===== src/rtl/spi_pkg.sv =====
// Shared definitions for the SPI transmitter slice.
//   DEPTH_DEF  - default transmit FIFO depth in bytes (power of two, >= 2)
//   CLKDIV_DEF - default dclk cycles per SCLK half-period (>= 1)
//   state_t    - serializer FSM state encoding
package spi_pkg;

    localparam int DEPTH_DEF  = 8;
    localparam int CLKDIV_DEF = 2;

    typedef enum logic [1:0] {
        IDLE  = 2'd0,
        SHIFT = 2'd1,
        DONE  = 2'd2
    } state_t;

endpackage


===== src/rtl/tx_fifo.sv =====
// Byte-wide transmit FIFO with registered count and full flag.
//   dclk  - clock, rising edge
//   rst   - asynchronous active-high reset
//   clr   - synchronous flush; a put or pop in the same cycle is discarded
//   put   - push din (ignored when full unless a pop happens in the same cycle)
//   pop   - remove head; dout shows the head combinationally
//   din   - write data
//   dout  - head of FIFO
//   full  - registered, count == DEPTH
//   empty - count == 0
module tx_fifo
    import spi_pkg::*;
#(
    parameter int DEPTH = DEPTH_DEF
)
(
    input  logic       dclk,
    input  logic       rst,
    input  logic       clr,
    input  logic       put,
    input  logic       pop,
    input  logic [7:0] din,
    output logic [7:0] dout,
    output logic       full,
    output logic       empty
);

    localparam int AW = (DEPTH > 1) ? $clog2(DEPTH) : 1;
    localparam int CW = $clog2(DEPTH + 1);

    logic [7:0]    mem [DEPTH];
    logic [AW-1:0] wr_ptr;
    logic [AW-1:0] rd_ptr;
    logic [CW-1:0] count;
    logic [CW-1:0] count_nxt;
    logic          do_put;
    logic          do_pop;

    assign do_pop = pop && !clr && (count != '0);
    // A pop in the same cycle frees the slot, so a put at full still lands.
    assign do_put = put && !clr && (!full || do_pop);

    always_comb begin
        count_nxt = count;
        if (clr) begin
            count_nxt = '0;
        end else if (do_put && !do_pop) begin
            count_nxt = count + 1'b1;
        end else if (do_pop && !do_put) begin
            count_nxt = count - 1'b1;
        end
    end

    always_ff @(posedge dclk or posedge rst) begin
        if (rst) begin
            count  <= '0;
            full   <= 1'b0;
            wr_ptr <= '0;
            rd_ptr <= '0;
        end else begin
            count <= count_nxt;
            full  <= (count_nxt == CW'(DEPTH));
            if (clr) begin
                wr_ptr <= '0;
                rd_ptr <= '0;
            end else begin
                // Pointers are exactly log2(DEPTH) bits, so they wrap naturally.
                if (do_put) wr_ptr <= wr_ptr + 1'b1;
                if (do_pop) rd_ptr <= rd_ptr + 1'b1;
            end
        end
    end

    always_ff @(posedge dclk) begin
        if (do_put) mem[wr_ptr] <= din;
    end

    assign dout  = mem[rd_ptr];
    assign empty = (count == '0);

endmodule


===== src/rtl/spi_transmitter.sv =====
// SPI mode-0 master transmitter with transmit FIFO and receive capture.
//   dclk     - sole clock, rising edge
//   rst      - asynchronous active-high reset
//   clr      - synchronous flush of FIFO and abort of the byte in flight
//   put/din  - push a byte into the transmit FIFO
//   full     - FIFO holds DEPTH bytes
//   busy     - FIFO non-empty or a byte in flight
//   sclk     - SPI clock, idle low
//   mosi     - serial data out, MSB first, idle high
//   miso     - serial data in, sampled on sclk rising edge
//   rx_byte  - byte captured during the last completed transfer
//   rx_valid - one-cycle pulse when rx_byte updates
//
// state | meaning
// ------+---------------------------------------------------------
// IDLE  | waiting for FIFO data; pops head and loads shift register
// SHIFT | toggling sclk every CLKDIV cycles, 8 sclk pulses per byte
// DONE  | publishes rx_byte, pulses rx_valid, returns mosi high
module spi_transmitter
    import spi_pkg::*;
#(
    parameter int DEPTH  = DEPTH_DEF,
    parameter int CLKDIV = CLKDIV_DEF
)
(
    input  logic       dclk,
    input  logic       rst,
    input  logic       clr,
    input  logic       put,
    input  logic [7:0] din,
    output logic       full,
    output logic       busy,
    output logic       sclk,
    output logic       mosi,
    input  logic       miso,
    output logic [7:0] rx_byte,
    output logic       rx_valid
);

    localparam int              DW     = (CLKDIV > 1) ? $clog2(CLKDIV) : 1;
    localparam logic [DW-1:0]   DIV_TC = DW'(CLKDIV - 1);

    state_t        state,    state_nxt;
    logic          sclk_nxt, mosi_nxt, rx_valid_nxt;
    logic [7:0]    tx_sh,    tx_nxt;
    logic [7:0]    rx_sh,    rx_nxt;
    logic [7:0]    rx_byte_nxt;
    logic [3:0]    bit_cnt,  bit_nxt;
    logic [DW-1:0] div,      div_nxt;
    logic          pop;
    logic [7:0]    fifo_dout;
    logic          fifo_empty;

    tx_fifo #(.DEPTH(DEPTH)) u_fifo (
        .dclk  (dclk),
        .rst   (rst),
        .clr   (clr),
        .put   (put),
        .pop   (pop),
        .din   (din),
        .dout  (fifo_dout),
        .full  (full),
        .empty (fifo_empty)
    );

    always_ff @(posedge dclk or posedge rst) begin
        if (rst) begin
            state    <= IDLE;
            sclk     <= 1'b0;
            mosi     <= 1'b1;
            tx_sh    <= 8'h00;
            rx_sh    <= 8'h00;
            bit_cnt  <= 4'd0;
            div      <= '0;
            rx_byte  <= 8'h00;
            rx_valid <= 1'b0;
        end else begin
            state    <= state_nxt;
            sclk     <= sclk_nxt;
            mosi     <= mosi_nxt;
            tx_sh    <= tx_nxt;
            rx_sh    <= rx_nxt;
            bit_cnt  <= bit_nxt;
            div      <= div_nxt;
            rx_byte  <= rx_byte_nxt;
            rx_valid <= rx_valid_nxt;
        end
    end

    always_comb begin
        state_nxt    = state;
        sclk_nxt     = sclk;
        mosi_nxt     = mosi;
        tx_nxt       = tx_sh;
        rx_nxt       = rx_sh;
        bit_nxt      = bit_cnt;
        div_nxt      = div;
        rx_byte_nxt  = rx_byte;
        rx_valid_nxt = 1'b0;
        pop          = 1'b0;

        unique case (state)
            IDLE: begin
                if (!fifo_empty) begin
                    pop       = 1'b1;
                    tx_nxt    = fifo_dout;
                    mosi_nxt  = fifo_dout[7];
                    sclk_nxt  = 1'b0;
                    bit_nxt   = 4'd0;
                    div_nxt   = '0;
                    state_nxt = SHIFT;
                end
            end
            SHIFT: begin
                if (div == DIV_TC) begin
                    div_nxt  = '0;
                    sclk_nxt = ~sclk;
                    if (!sclk) begin
                        // rising sclk: sample miso
                        rx_nxt  = {rx_sh[6:0], miso};
                        bit_nxt = bit_cnt + 4'd1;
                    end else if (bit_cnt < 4'd8) begin
                        // falling sclk: next bit; tx_sh[7] is the bit just sent
                        tx_nxt   = {tx_sh[6:0], 1'b0};
                        mosi_nxt = tx_sh[6];
                    end else begin
                        state_nxt = DONE;
                    end
                end else begin
                    div_nxt = div + 1'b1;
                end
            end
            DONE: begin
                rx_byte_nxt  = rx_sh;
                rx_valid_nxt = 1'b1;
                mosi_nxt     = 1'b1;
                state_nxt    = IDLE;
            end
            default: begin
                state_nxt = IDLE;
            end
        endcase

        // Flush wins over everything, including a pending DONE publish.
        if (clr) begin
            state_nxt    = IDLE;
            sclk_nxt     = 1'b0;
            mosi_nxt     = 1'b1;
            rx_byte_nxt  = rx_byte;
            rx_valid_nxt = 1'b0;
            pop          = 1'b0;
        end
    end

    assign busy = !fifo_empty || (state != IDLE);

endmodule


===== config.mk =====
export PLATFORM = ihp-sg13g2
export DESIGN_NAME = spi_transmitter
export DESIGN_NICKNAME = d
export VERILOG_FILES = /design/src/rtl/spi_pkg.sv /design/src/rtl/tx_fifo.sv /design/src/rtl/spi_transmitter.sv
export SDC_FILE = /design/constraint.sdc
export NUM_CORES = 1
export LEC_CHECK = 0
export BUFFER_PORTS_ARGS = -buffer_cell sg13g2_buf_1
export CAP_MARGIN = 15
export CORE_MARGIN = 20
export CORE_UTILIZATION = 40
export DETAILED_ROUTE_END_ITERATION = 10
export SLEW_MARGIN = 20
export SYNTH_ARGS = -nofsm -noshare
export SYNTH_HDL_FRONTEND = slang
export SYNTH_SLANG_ARGS = --single-unit

===== constraint.sdc =====
create_clock -name dclk -period 2.7 [get_ports dclk]
set_input_delay 0.27 -clock dclk [delete_from_list [all_inputs] [get_ports dclk]]
set_output_delay 0.27 -clock dclk [all_outputs]
set_load 0.02 [all_outputs]

# --- Word level (Yosys, flattened, before mapping) ---
# Memory sizes are Yosys's and may differ from the RTL's.
# Index checks and enable logic that the tools add are counted.
classes:
  n_addsub: 6
  muxes: 41
  n_eq_ne: 13
  n_reduce_logical: 30
  order_cmp: 1
  bitwise: 2
ops:
  columns: ["cell", "count"]
  rows:
  - ["7-bit two-way mux", 4]
  - ["4-bit two-way mux", 6]
  - ["1-bit two-way mux", 16]
  - ["3-bit != test, second input constant", 5]
  - ["7-bit one-hot mux with 2 select lines", 1]
  - ["3-bit two-way mux", 4]
  - ["2-bit two-way mux", 5]
  - ["2-bit != test, second input constant", 5]
  - ["5-bit AND reduction", 2]
  - ["4-bit by 1-bit adder with 4-bit output, second input constant", 2]
  - ["4-bit one-hot mux with 2 select lines", 1]
  - ["4-bit AND reduction", 2]
  - ["2-bit nonzero test", 4]
  - ["4-bit nonzero test", 2]
  - ["3-bit by 1-bit adder with 3-bit output, second input constant", 2]
  - ["1-bit logical AND", 6]
  - ["3-bit AND reduction", 2]
  - ["1-bit zero test", 5]
  - ["4-bit equality test, second input constant", 1]
  - ["4-bit zero test", 1]
  - ["4-bit less-than comparator, second input constant", 1]
  - ["1-bit one-hot mux with 2 select lines", 2]
  - ["2-bit one-hot mux with 2 select lines", 1]
  - ["2-bit AND reduction", 2]
  - ["other kinds (9)", 11]
word_totals:
  elab_cells: 107
  register_bits: 44
  n_memories: 1
  out_inout_bits: 13
  ram_bits: 64
  inputBits: 13
memory_table:
  columns: ["name", "words", "word_bits", "read_ports", "rd_ports_with_merged_regs", "write_ports", "line_no", "text"]
  rows:
  - ["u_fifo.mem", 8, 8, 1, 0, 1, "tx_fifo.sv:31", "logic [7:0] mem [DEPTH];"]

# --- Logic depth before layout (Yosys ltp) ---
logic_depth:
  depth_word: 14
  depth_mapped: 8
  mapped_depth_nobuf: 5

# --- By module ---
# A second synthesis with hierarchy kept.
hier_totals:
  hier_cells: 363
  hier_area_um2: 9144.5
modules_own_cells:
  columns: ["module", "area_per_inst_um2", "seq_area_each_um2", "n_inst", "cells_each"]
  rows:
  - ["tx_fifo", 6359.4, 3674.2, 1, 239]
  - ["spi_transmitter", 2785.1, 1616.6, 1, 124]

# --- Worst setup path after synthesis ---
# Ideal clock, no wire load.
synth_timing:
  path_type: "register -> register"
  from: "reg u_fifo.rd_ptr[0]"
  to: "reg tx_sh[1]"
  required_time_ns: 2.575
  setup_time_ns: 0.125
  n_path_buf: 2
  path_slack_ns: 1.449
  arrival_time_ns: 1.126
  path_stages_with_launch: 7
  synth_period_minus_slack_ns: 1.251
  cell_sequence: "dfrbpq_1 -> buf_2 -> buf_1 -> mux4_1 -> mux2_1 -> nand2_1 -> nand3_1"
synth_via:
  elab_chain_cells: 3
synth_rtl:
  columns: ["element", "line_no", "text"]
  rows:
  - ["start, declared", "tx_fifo.sv:33", "logic [AW-1:0] rd_ptr;"]
  - ["start signal, assigned", "tx_fifo.sv:69", "if (do_pop) rd_ptr <= rd_ptr + 1'b1;"]
  - ["memory 8 x 8 bit", null, null]
  - ["7-bit two-way mux", "spi_transmitter.sv:104", "if (!fifo_empty) begin"]
  - ["7-bit one-hot mux with 2 select lines", "spi_transmitter.sv:102", "unique case (state)"]
  - ["end signal, assigned", "spi_transmitter.sv:81", "tx_sh <= tx_nxt;"]
  - ["end, declared", "spi_transmitter.sv:45", "logic [7:0] tx_sh, tx_nxt;"]
# Every way passes these cells. The select of a mux whose other input is x is not followed.
# A chain may end at the register's enable or synchronous reset.

# --- Worst setup path in the final report ---
layout_timing:
  from: "reg state[0]"
  to: "mem u_fifo.mem[7][7]"
layout_via:
  elab_chain_cells: 9
layout_rtl:
  columns: ["element", "line_no", "text"]
  rows:
  - ["start, declared", "spi_transmitter.sv:43", "state_t state, state_nxt;"]
  - ["start signal, assigned", "spi_transmitter.sv:78", "state <= state_nxt;"]
  - ["2-bit zero test", "spi_transmitter.sv:102", null]
  - ["1-bit two-way mux", "spi_transmitter.sv:102", null]
  - ["1-bit two-way mux", "spi_transmitter.sv:145", "if (clr) begin"]
  - ["1-bit logical AND (2 in a row)", "tx_fifo.sv:39", "assign do_pop = pop && !clr && (count != '0);"]
  - ["1-bit logical OR", "tx_fifo.sv:41", "assign do_put = put && !clr && (!full || do_pop);"]
  - ["1-bit logical AND", "tx_fifo.sv:41", null]
  - ["1-bit two-way mux", "tx_fifo.sv:75", "if (do_put) mem[wr_ptr] <= din;"]
  - ["1-bit two-way mux (implied by the code)", "tx_fifo.sv:75", null]
  - ["end, declared", "tx_fifo.sv:31", null]
# Every way passes these cells.

==> out/qor.log <==
qor: timing.report.final.hold_viol_count 0
qor: placement.pre_cts_worst_setup_slack 1.03 ns
qor: floorplanning.die_area 37100 um^2
qor: cells_and_area.layout_common_cells sg13g2_dfrbpq_1, sg13g2_mux2_1, sg13g2_tiehi
qor: setup_path.critPathBufInv 0
qor: floorplanning.die_h 193 um
qor: cells_and_area.n_antenna_cell 0
qor: run.maxCapViolations 0
qor: routing.drtAntennaViolNets 0
qor: clocking.postCtsSetupRepairBufs 0
qor: routing.vias_per_cell 6.16
qor: cells_and_area.layoutNonFillerInstCount 498
qor: yosys.post_synth_inst_count 408
qor: global_route.gr-usage-all-layers 5.25%
qor: floorplanning.fp-row-count 39
qor: floorplanning.initial_util 41.6%
qor: placement.place.detailed.hpwl 9.92 mm
qor: yosys.synth_warnings 1
qor: floorplanning.die_x 193 um
qor: timing.worst_slack 1.01 ns
qor: setup_path.worst-endpoint-required 2.88 ns
qor: clocking.cts_hold_repair.buffers 0
qor: status.violated_checks fanout limit
qor: timing.drv_fanout 1
qor: yosys.synth_seq_cells 108
qor: pwr.vdd_drop_max 2400 uV
qor: setup_path.cp_top_family simple AND/OR/NAND/NOR gates
qor: timing.fin_crit_sh 62.6%
qor: cells_and_area.area_growth_syn_to_layout 12.5%
qor: setup_path.signal_arrival_time_at_the_worst_endpoint 1.87 ns
qor: setup_path.path_max_fanout 8
qor: setup_path.critical_path_end_type register
qor: yosys.synth-seq-area-share 56.8%
qor: timing.min_period 1.69 ns
qor: routing.routed_wirelength 13.6 mm
qor: routing.wl_per_cell 27.4 um
qor: timing.final-max-slew-violation-count 0
qor: yosys.syn_area 9320 um^2
qor: timing.setup_violations 0
qor: pwr.power_per_cell_area 447 nW/um^2
qor: timing.totalNegativeSetupSlack 0 ns
qor: timing.timing.clock.skew 0.00470 ns
qor: timing.max-slew-margin-rel 78.5%
qor: placement.weighted_congestion_reported_at_the_end_of_routability_driven_placement 0.471
qor: timing.final.hold.worst_slack 0.166 ns
qor: global_route.globalRoute.totalOverflow 0
qor: clocking.cts.reportedPaths.clkPinSlew 0.03 ns
qor: setup_path.critPathMaxStageDelay 0.47 ns
qor: clocking.clk_path_buf_depth 2
qor: clocking.clk_latency 0.30 ns
qor: setup_path.ordered_list_of_cells_on_the_worst_path or2_1 -> o21ai_1 -> nand3b_1 -> nor2_1 -> mux2_1
qor: routing.num_vias 3068
qor: routing.firstDrtPassIters 4
qor: cells_and_area.nets 509
qor: setup_path.critPathLaunchType register
qor: global_route.pin_count_of_the_biggest_net_entering_global_routing 17
qor: clocking.num_cts_buffers 17
qor: hold_path.worst_min_path_class input pin to register
qor: floorplanning.core_area 22400 um^2
qor: cells_and_area.final_layout_size_suffix_gt1_share 4.02%
qor: clocking.cts.sinks 108
qor: global_route.vias_in_the_first_global_route 3341
qor: setup_path.crit_slowest_cell sg13g2_nor2_1
qor: pwr.total_leakage_power 805 nW
qor: placement.place_inst 477
qor: clocking.cts_htree_levels 4
qor: timing.max_freq 591 MHz
qor: clocking.cts_repair_resize_count 0
qor: cells_and_area.core_utilization_of_the_finished_layout 46.7%
qor: status.run_status finished with violations
qor: floorplanning.well_tap_count 0
qor: clocking.cts_tree done
qor: global_route.grt_first_pass_wirelength 21.8 mm
qor: yosys.postSynthAreaPerCell 22.8 um^2
qor: setup_path.timing_worst_setup_path_type register to register
qor: yosys.distinct_cell_type_count_of_the_synthesized_netlist 30
qor: placement.place.port_buffers 25
qor: routing.drt_drc_violations_left 0
qor: cells_and_area.layout_commonest_cell sg13g2_dfrbpq_1
qor: clocking.cts-root-buf sg13g2_buf_8
qor: global_route.antenna_found_initial 0
qor: routing.initialDrtViolationCount 147
qor: timing.unrepaired_setup_endpoints_after_global_routing no
qor: timing.tightest_pin_transition 0.540 ns
qor: floorplanning.design.portCount 26
==> sequential cells by signal, indices dropped and copies added (netlist names), 2 cells and up <==
name,cells
rx_sh,8
state,2
u_fifo.rd_ptr,3
rx_byte,8
u_fifo.mem,64
u_fifo.count,4
bit_cnt,4
tx_sh,7
u_fifo.wr_ptr,3
==> metrics by stage <==
stage | cell area (um^2) | power [mW]
floorplan | 9780 | 3.24
global placement | 9710 | 3.35
detailed placement | 9710 | 3.37
CTS | 10500 | 4.72
global route | 10500 | 4.85
finish | 10500 | 4.68
==> cell type report <==
class                           count  area (um^2)
Clock buffer                       17          749
Clock inverter                      4         21.8
Fill cell                        1269        11900
Inverter                           11         59.9
Multi-Input combinational cell    248         3560
Sequential cell                   108         5290
Tie cell                           64          464
Timing Repair Buffer               46          336
==> synthesized netlist by cell type <==
library cell,count,area share [%]
sg13g2_tiehi,1,0.078
sg13g2_a22oi_1,5,0.58
sg13g2_o21ai_1,11,1.1
sg13g2_nor2b_1,9,0.88
sg13g2_inv_1,11,0.64
sg13g2_xor2_1,8,1.2
sg13g2_a221oi_1,1,0.16
sg13g2_buf_1,26,2.0
sg13g2_nor3_1,4,0.39
sg13g2_buf_2,3,0.29
sg13g2_a21o_1,1,0.14
sg13g2_a21oi_1,10,0.97
sg13g2_mux2_1,93,18
sg13g2_nand2b_1,14,1.4
sg13g2_nand3b_1,5,0.68
sg13g2_buf_8,3,0.76
sg13g2_nand2_1,21,1.6
sg13g2_and4_1,2,0.31
sg13g2_mux4_1,14,5.7
sg13g2_and2_1,1,0.097
sg13g2_and3_1,1,0.14
sg13g2_nor4_2,2,0.47
sg13g2_or2_1,2,0.19
sg13g2_nand4_1,1,0.12
sg13g2_dfrbpq_1,108,57
sg13g2_xnor2_1,2,0.31
sg13g2_nand3_1,17,1.7
sg13g2_nor4_1,3,0.35
sg13g2_buf_4,8,1.2
sg13g2_nor2_1,21,1.6
==> power breakdown <==
part           internal, mW  switching [mW]
clock                 0.891           0.445
sequential             2.55           0.112
combinational         0.387           0.298
==> routing by layer <==
metal / track usage [%] / wire length, um / vias to the layer above
Metal5: 0 / 0 / -
Metal2: 13.1 / 7410 / 1400
Metal1: - / - / 1634
Metal4: 0.0364 / 128 / 0
Metal3: 8.40 / 6100 / 34
==> logic make-up after synthesis <==
family / count (synthesis) / share of synthesized area [%]
buffers and inverters: 51 / 4.96
XOR/XNOR: 10 / 1.56
other: 1 / 0.0779
flip-flops: 108 / 56.8
multiplexers: 107 / 23.8
AO/OA/AOI/OAI: 28 / 2.92
AND/OR/NAND/NOR: 103 / 9.91
==> path summary, 6_finish.rpt <==
check / startpoint / to / slack, ns / cells past startpoint
max: state[0] / u_fifo.mem[7][7] / 1.01 / 5
min: clr / sclk / 0.17 / 2
max reg2reg: state[0] / u_fifo.mem[7][7] / 1.01 / 5
min reg2reg: tx_sh[5] / tx_sh[5] / 0.31 / 2
max in group asynchronous: rst / state[0] / 1.71 / 5
min in group asynchronous: rst / rx_sh[7] / 0.30 / 2
(Power assumes the default switching activity.)
